File: src/rtl/cpu_ctrl_pkg.sv
// Shared opcode/state encodings and opcode classification helpers for the
// multi-cycle CPU control unit.
package cpu_ctrl_pkg;

  localparam logic [2:0] OP_LW  = 3'b000;
  localparam logic [2:0] OP_SW  = 3'b001;
  localparam logic [2:0] OP_BEQ = 3'b010;
  localparam logic [2:0] OP_BLT = 3'b011;
  localparam logic [2:0] OP_ADD = 3'b100;
  localparam logic [2:0] OP_SUB = 3'b101;
  localparam logic [2:0] OP_AND = 3'b110;
  localparam logic [2:0] OP_OR  = 3'b111;

  typedef enum logic [2:0] {
    ST_IDLE    = 3'd0,
    ST_FETCH   = 3'd1,
    ST_DECODE  = 3'd2,
    ST_EXECUTE = 3'd3,
    ST_MEM     = 3'd4,
    ST_WB      = 3'd5,
    ST_HALT    = 3'd6
  } state_t;

  function automatic logic is_mem_op(input logic [2:0] op);
    return (op == OP_LW) || (op == OP_SW);
  endfunction

  function automatic logic is_alu_op(input logic [2:0] op);
    return op[2];
  endfunction

endpackage

File: src/rtl/mem_wait_timer.sv
// Counts cycles spent waiting on data memory; expired is high on the
// MEM_TIMEOUT-th consecutive enabled cycle after a clear.
module mem_wait_timer #(
  parameter int MEM_TIMEOUT = 16
) (
  input  logic clk,
  input  logic clear,
  input  logic en,
  output logic expired
);

  localparam logic [7:0] LIMIT = 8'(MEM_TIMEOUT - 1);

  logic [7:0] cnt;

  always_ff @(posedge clk) begin
    if (clear) begin
      cnt <= '0;
    end else if (en && !expired) begin
      cnt <= cnt + 8'd1;
    end
  end

  assign expired = (cnt == LIMIT);

endmodule

File: src/rtl/multicycle_ctrl.sv
// Central FETCH/DECODE/EXECUTE/MEM/WB sequencer for the multi-cycle CPU,
// with a data-memory wait timeout that parks the core in HALT.
module multicycle_ctrl
  import cpu_ctrl_pkg::*;
#(
  parameter int MEM_TIMEOUT = 16,
  parameter int RETIRE_W    = 32
) (
  input  logic                clk,
  input  logic                rst,
  input  logic                run,
  input  logic [2:0]          opcode,
  input  logic                branch_taken,
  input  logic                dmem_ready,
  output logic                ir_load,
  output logic                pc_inc,
  output logic                pc_load_branch,
  output logic                opnd_latch,
  output logic                alu_latch,
  output logic                dmem_req,
  output logic                dmem_we,
  output logic                reg_write,
  output logic                wb_sel,
  output logic                fault,
  output logic [2:0]          state,
  output logic [RETIRE_W-1:0] retired
);

  state_t              state_q, state_d;
  logic [2:0]          op_q;
  logic                fault_q;
  logic [RETIRE_W-1:0] retired_q;
  logic                retire;
  logic                set_fault;
  logic                mem_expired;
  state_t              boundary;

  mem_wait_timer #(.MEM_TIMEOUT(MEM_TIMEOUT)) u_timer (
    .clk     (clk),
    .clear   (state_q != ST_MEM),
    .en      (state_q == ST_MEM),
    .expired (mem_expired)
  );

  always_comb begin
    state_d        = state_q;
    ir_load        = 1'b0;
    pc_inc         = 1'b0;
    pc_load_branch = 1'b0;
    opnd_latch     = 1'b0;
    alu_latch      = 1'b0;
    dmem_req       = 1'b0;
    dmem_we        = 1'b0;
    reg_write      = 1'b0;
    wb_sel         = 1'b0;
    retire         = 1'b0;
    set_fault      = 1'b0;
    // run is only honoured at an instruction boundary
    boundary       = run ? ST_FETCH : ST_IDLE;
    case (state_q)
      ST_IDLE: if (run) state_d = ST_FETCH;
      ST_FETCH: begin
        ir_load = 1'b1;
        pc_inc  = 1'b1;
        state_d = ST_DECODE;
      end
      ST_DECODE: begin
        opnd_latch = 1'b1;
        state_d    = is_mem_op(opcode) ? ST_MEM : ST_EXECUTE;
      end
      ST_EXECUTE: begin
        if (is_alu_op(op_q)) begin
          alu_latch = 1'b1;
          state_d   = ST_WB;
        end else begin
          pc_load_branch = branch_taken;
          retire         = 1'b1;
          state_d        = boundary;
        end
      end
      ST_MEM: begin
        dmem_req = 1'b1;
        dmem_we  = (op_q == OP_SW);
        // a completion on the timeout cycle still counts as success
        if (dmem_ready) begin
          if (op_q == OP_SW) begin
            retire  = 1'b1;
            state_d = boundary;
          end else begin
            state_d = ST_WB;
          end
        end else if (mem_expired) begin
          set_fault = 1'b1;
          state_d   = ST_HALT;
        end
      end
      ST_WB: begin
        reg_write = 1'b1;
        wb_sel    = (op_q == OP_LW);
        retire    = 1'b1;
        state_d   = boundary;
      end
      ST_HALT: state_d = ST_HALT;
      default: state_d = ST_IDLE;
    endcase
  end

  always_ff @(posedge clk) begin
    if (rst) begin
      state_q   <= ST_IDLE;
      fault_q   <= 1'b0;
      retired_q <= '0;
    end else begin
      state_q <= state_d;
      if (set_fault) fault_q <= 1'b1;
      if (retire) retired_q <= retired_q + 1'b1;
    end
  end

  always_ff @(posedge clk) begin
    if (state_q == ST_DECODE) op_q <= opcode;
  end

  assign state   = state_q;
  assign fault   = fault_q;
  assign retired = retired_q;

endmodule

File: config.mk
export PLATFORM = asap7
export DESIGN_NAME = multicycle_ctrl
export DESIGN_NICKNAME = d
export VERILOG_FILES = /design/src/rtl/cpu_ctrl_pkg.sv /design/src/rtl/mem_wait_timer.sv /design/src/rtl/multicycle_ctrl.sv
export SDC_FILE = /design/constraint.sdc
export NUM_CORES = 1
export LEC_CHECK = 0
export BUFFER_PORTS_ARGS = -buffer_cell BUFx2_ASAP7_75t_R
export CORE_UTILIZATION = 51
export CORNER = WC
export CTS_CLUSTER_SIZE = 20
export DETAILED_ROUTE_END_ITERATION = 12
export HOLD_SLACK_MARGIN = 3.0
export PLACE_DENSITY = 0.78
export SKIP_CTS_REPAIR_TIMING = 1
export SYNTH_ARGS = -nofsm -noshare
export SYNTH_HDL_FRONTEND = slang
export SYNTH_SLANG_ARGS = --single-unit
export TNS_END_PERCENT = 50
File: constraint.sdc
# times in ps, capacitances in fF
create_clock -name clk -period 435 [get_ports clk]
set_input_delay 0 -clock clk [delete_from_list [all_inputs] [get_ports clk]]
set_output_delay 0 -clock clk [all_outputs]
set_load 2 [all_outputs]
==> results_dict.tcl <==
set metrics [dict create \
    worst_path_most_repeated_cell "OR4x1" \
    min_path_type "input port to flop" \
    failed_checks "setup timing" \
    drive_gt1_share_pct 46.7 \
    wl_um 823 \
    whs_path_depth 4 \
    num_rows 31 \
    yosys.area.top_type "DFFHQNx1" \
    nFillCells 402 \
    yosys_warnings 1 \
    crit_chain "OR3x2 -> OR4x1 -> OR4x2 -> AO21x1 -> OR4x1 -> NAND2x1" \
    gp_congestion 0.560 \
    numCtsBuffers 5 \
    synth_most_common_cell "DFFHQNx1" \
    r2r.worst_path.cells 6 \
    wl_m2_um 304 \
    slowest_stage "DFFHQNx1" \
    tightestPinTransition_ps 114 \
    path_class "flop to flop" \
    wl_per_cell_um 1.69 \
    cts_sinks 47 \
    syn_area_per_cell_um2 0.123 \
    max_slew_margin_pct 64.3 \
    routed_via_density 6.40 \
    dp_hpwl_um 615 \
    syn_area_um2 38.2 \
    async_flop_share_pct 0 \
    ys_seq_area_share_pct 35.9 \
    syn_nets 319 \
    grt_max_degree 22 \
    synth_cells 311 \
    setup_slack_ps -13.2 \
    leakage_nw 685 \
    hold_viol 0 \
    die_w_um 10.6 \
    worstSetupEndpointType "flop" \
    m4_length_um 75 \
    floorplan.die.height_um 10.6 \
    final_area_um2 48.8 \
    clock.fmax_ghz 2.23 \
    layout.nets 433 \
    clk_latency_ps 89 \
    ys_types 34 \
    first_pass_iters 3 \
    worst_setup_path_start_kind "flop" \
    initial_utilization_pct 53.1 \
    portBuffers 52 \
    grt_pass1_vias 2924 \
    final_cells 488 \
    ioPinCount 53 \
    dp.cells 459 \
    grt_usage_pct 8.67 \
    status "finished with violations" \
    rsz0062_at_grt "yes" \
    grt.overflow.total 0 \
    fin_crit_sh_pct 103 \
    setup_viol 13 \
    synth-seq-cells 47 \
    report.final.slew_viol_count 0 \
    dpl-instance-area_um2 45.8 \
    cp_max_fo 6 \
    wl_m3_um 425 \
    syn2layout_area_growth_pct 28.0 \
    vdd_drop_max_mv 1.69 \
    drv_cap 0 \
    r2r_setup_slack_ps -13 \
    fin_crit_ps 448 \
    cts_root_buf "BUFx2" \
    synth.top_cell.area_share_pct 35.9 \
    synth_area_leaders "DFFHQNx1 36%, OR3x1 7.8%, OAI21x1 5.8%" \
    num_vias 3122 \
    num_antenna_cells 0 \
    drc 0 \
    max-clock-path-buffers 2 \
    cts_tree "built" \
    path_clk_slew_ps 77 \
    fin_skew_ps 11.2 \
    cpPeakStageDelay_ps 98 \
    die_area_um2 113 \
    synth_flop_cell "DFFHQNx1" \
    drt_iter0_drc 56 \
    core_area_um2 71.9 \
    routed.top_layer "M5" \
    drtAntennaViolNets 0 \
    htreeDepth 2 \
    powerDensity_nw_per_um2 5150 \
    arrival_ps 512 \
    synth_common_cells "47 x DFFHQNx1, 35 x INVx1, 34 x OR3x1" \
    grt_pass1_wl_mm 1.29 \
    required_ps 499 \
]
==> flip-flops by register name (all words and copies together) (netlist names) <==
signal       count
fault            1
op_q             3
retired         32
state            3
u_timer.cnt      8
==> worst max-delay path: cells and delay by family (launching register included) <==
kind | cells | cell delay, ps
AOI/OAI and AO/OA | 1 | 44
DFF | 1 | 98
and+or+nand+nor | 5 | 282
==> routing by layer <==
layer	vias up	GRT usage (%)
M2	1624	18.6
M7	-	0
M6	0	0
M5	0	2.03
M4	28	2.92
M1	1287	-
M3	183	18.4
==> kinds of logic (layout without fill, tap and decap cells) <==
kind of cell,count (synthesis),in the layout,share of synthesized area [%]
buf+inv,61,175,9.82
compound gates,61,62,17.5
xor+xnor,11,11,4.74
simple gates,131,131,32.0
flops,47,47,35.9
==> final timing paths <==
path	startpoint	to
min reg2reg	u_timer.cnt[5]	u_timer.cnt[5]
min	rst	retired[21]
max	retired[2]	retired[31]
max reg2reg	retired[2]	retired[31]
==> through the flow <==
step / hold WS, ps / power [mW] / util [%] / setup slack (ps) / setup TNS, ps
2_1_floorplan: 12.7 / 0.164 / - / -35.9 / -513
3_3_place_gp: 38.9 / 0.181 / 63.7 / -5.29 / -25.6
3_5_place_dp: 38.9 / 0.182 / 63.7 / -13.3 / -107
4_1_cts: -67.8 / 0.244 / 65.4 / -33.6 / -483
5_1_grt: 3.02 / 0.258 / 67.9 / -24.7 / -241
6_report: 2.66 / 0.252 / 67.9 / -13.2 / -100
==> cells in the final DEF, fill, tap and decap left out, drive strengths merged <==
| master | netlist | routed |
|---|---|---|
| AND2 | 16 | 16 |
| AND3 | 22 | 22 |
| AND4 | 4 | 4 |
| AO21 | 16 | 17 |
| AO32 | 1 | 1 |
| AOI21 | 10 | 10 |
| AOI211 | 2 | 2 |
| BUF | 18 | 130 |
| CKINVDC | 0 | 1 |
| DFFHQN | 47 | 47 |
| INV | 43 | 44 |
| NAND2 | 9 | 9 |
| NAND3 | 1 | 1 |
| NOR2 | 9 | 9 |
| NOR3 | 2 | 2 |
| OA21 | 9 | 9 |
| OA211 | 3 | 3 |
| OA33 | 1 | 1 |
| OAI21 | 19 | 19 |
| OR2 | 9 | 9 |
| OR3 | 35 | 35 |
| OR4 | 20 | 20 |
| OR5 | 4 | 4 |
| XNOR2 | 9 | 9 |
| XOR2 | 2 | 2 |
==> cell type report <==
cell class	instances	area [um2]	share of cell area [%]
well taps	62	1.81	3.70
clock buffers	6	0.802	1.64
clock inverters	2	0.394	0.806
repair buffers	124	9.13	18.7
inverters	43	2.00	4.09
flip-flops and latches	47	13.7	28.1
multi-input cells	204	21.0	43.0
==> power by group <==
part           switching, mW  internal (mW)
clock                 0.0359         0.0299
combinational         0.0335         0.0351
sequential           0.00569          0.111
total                 0.0751          0.176
No activity file was read; power rests on OpenSTA's default activity.
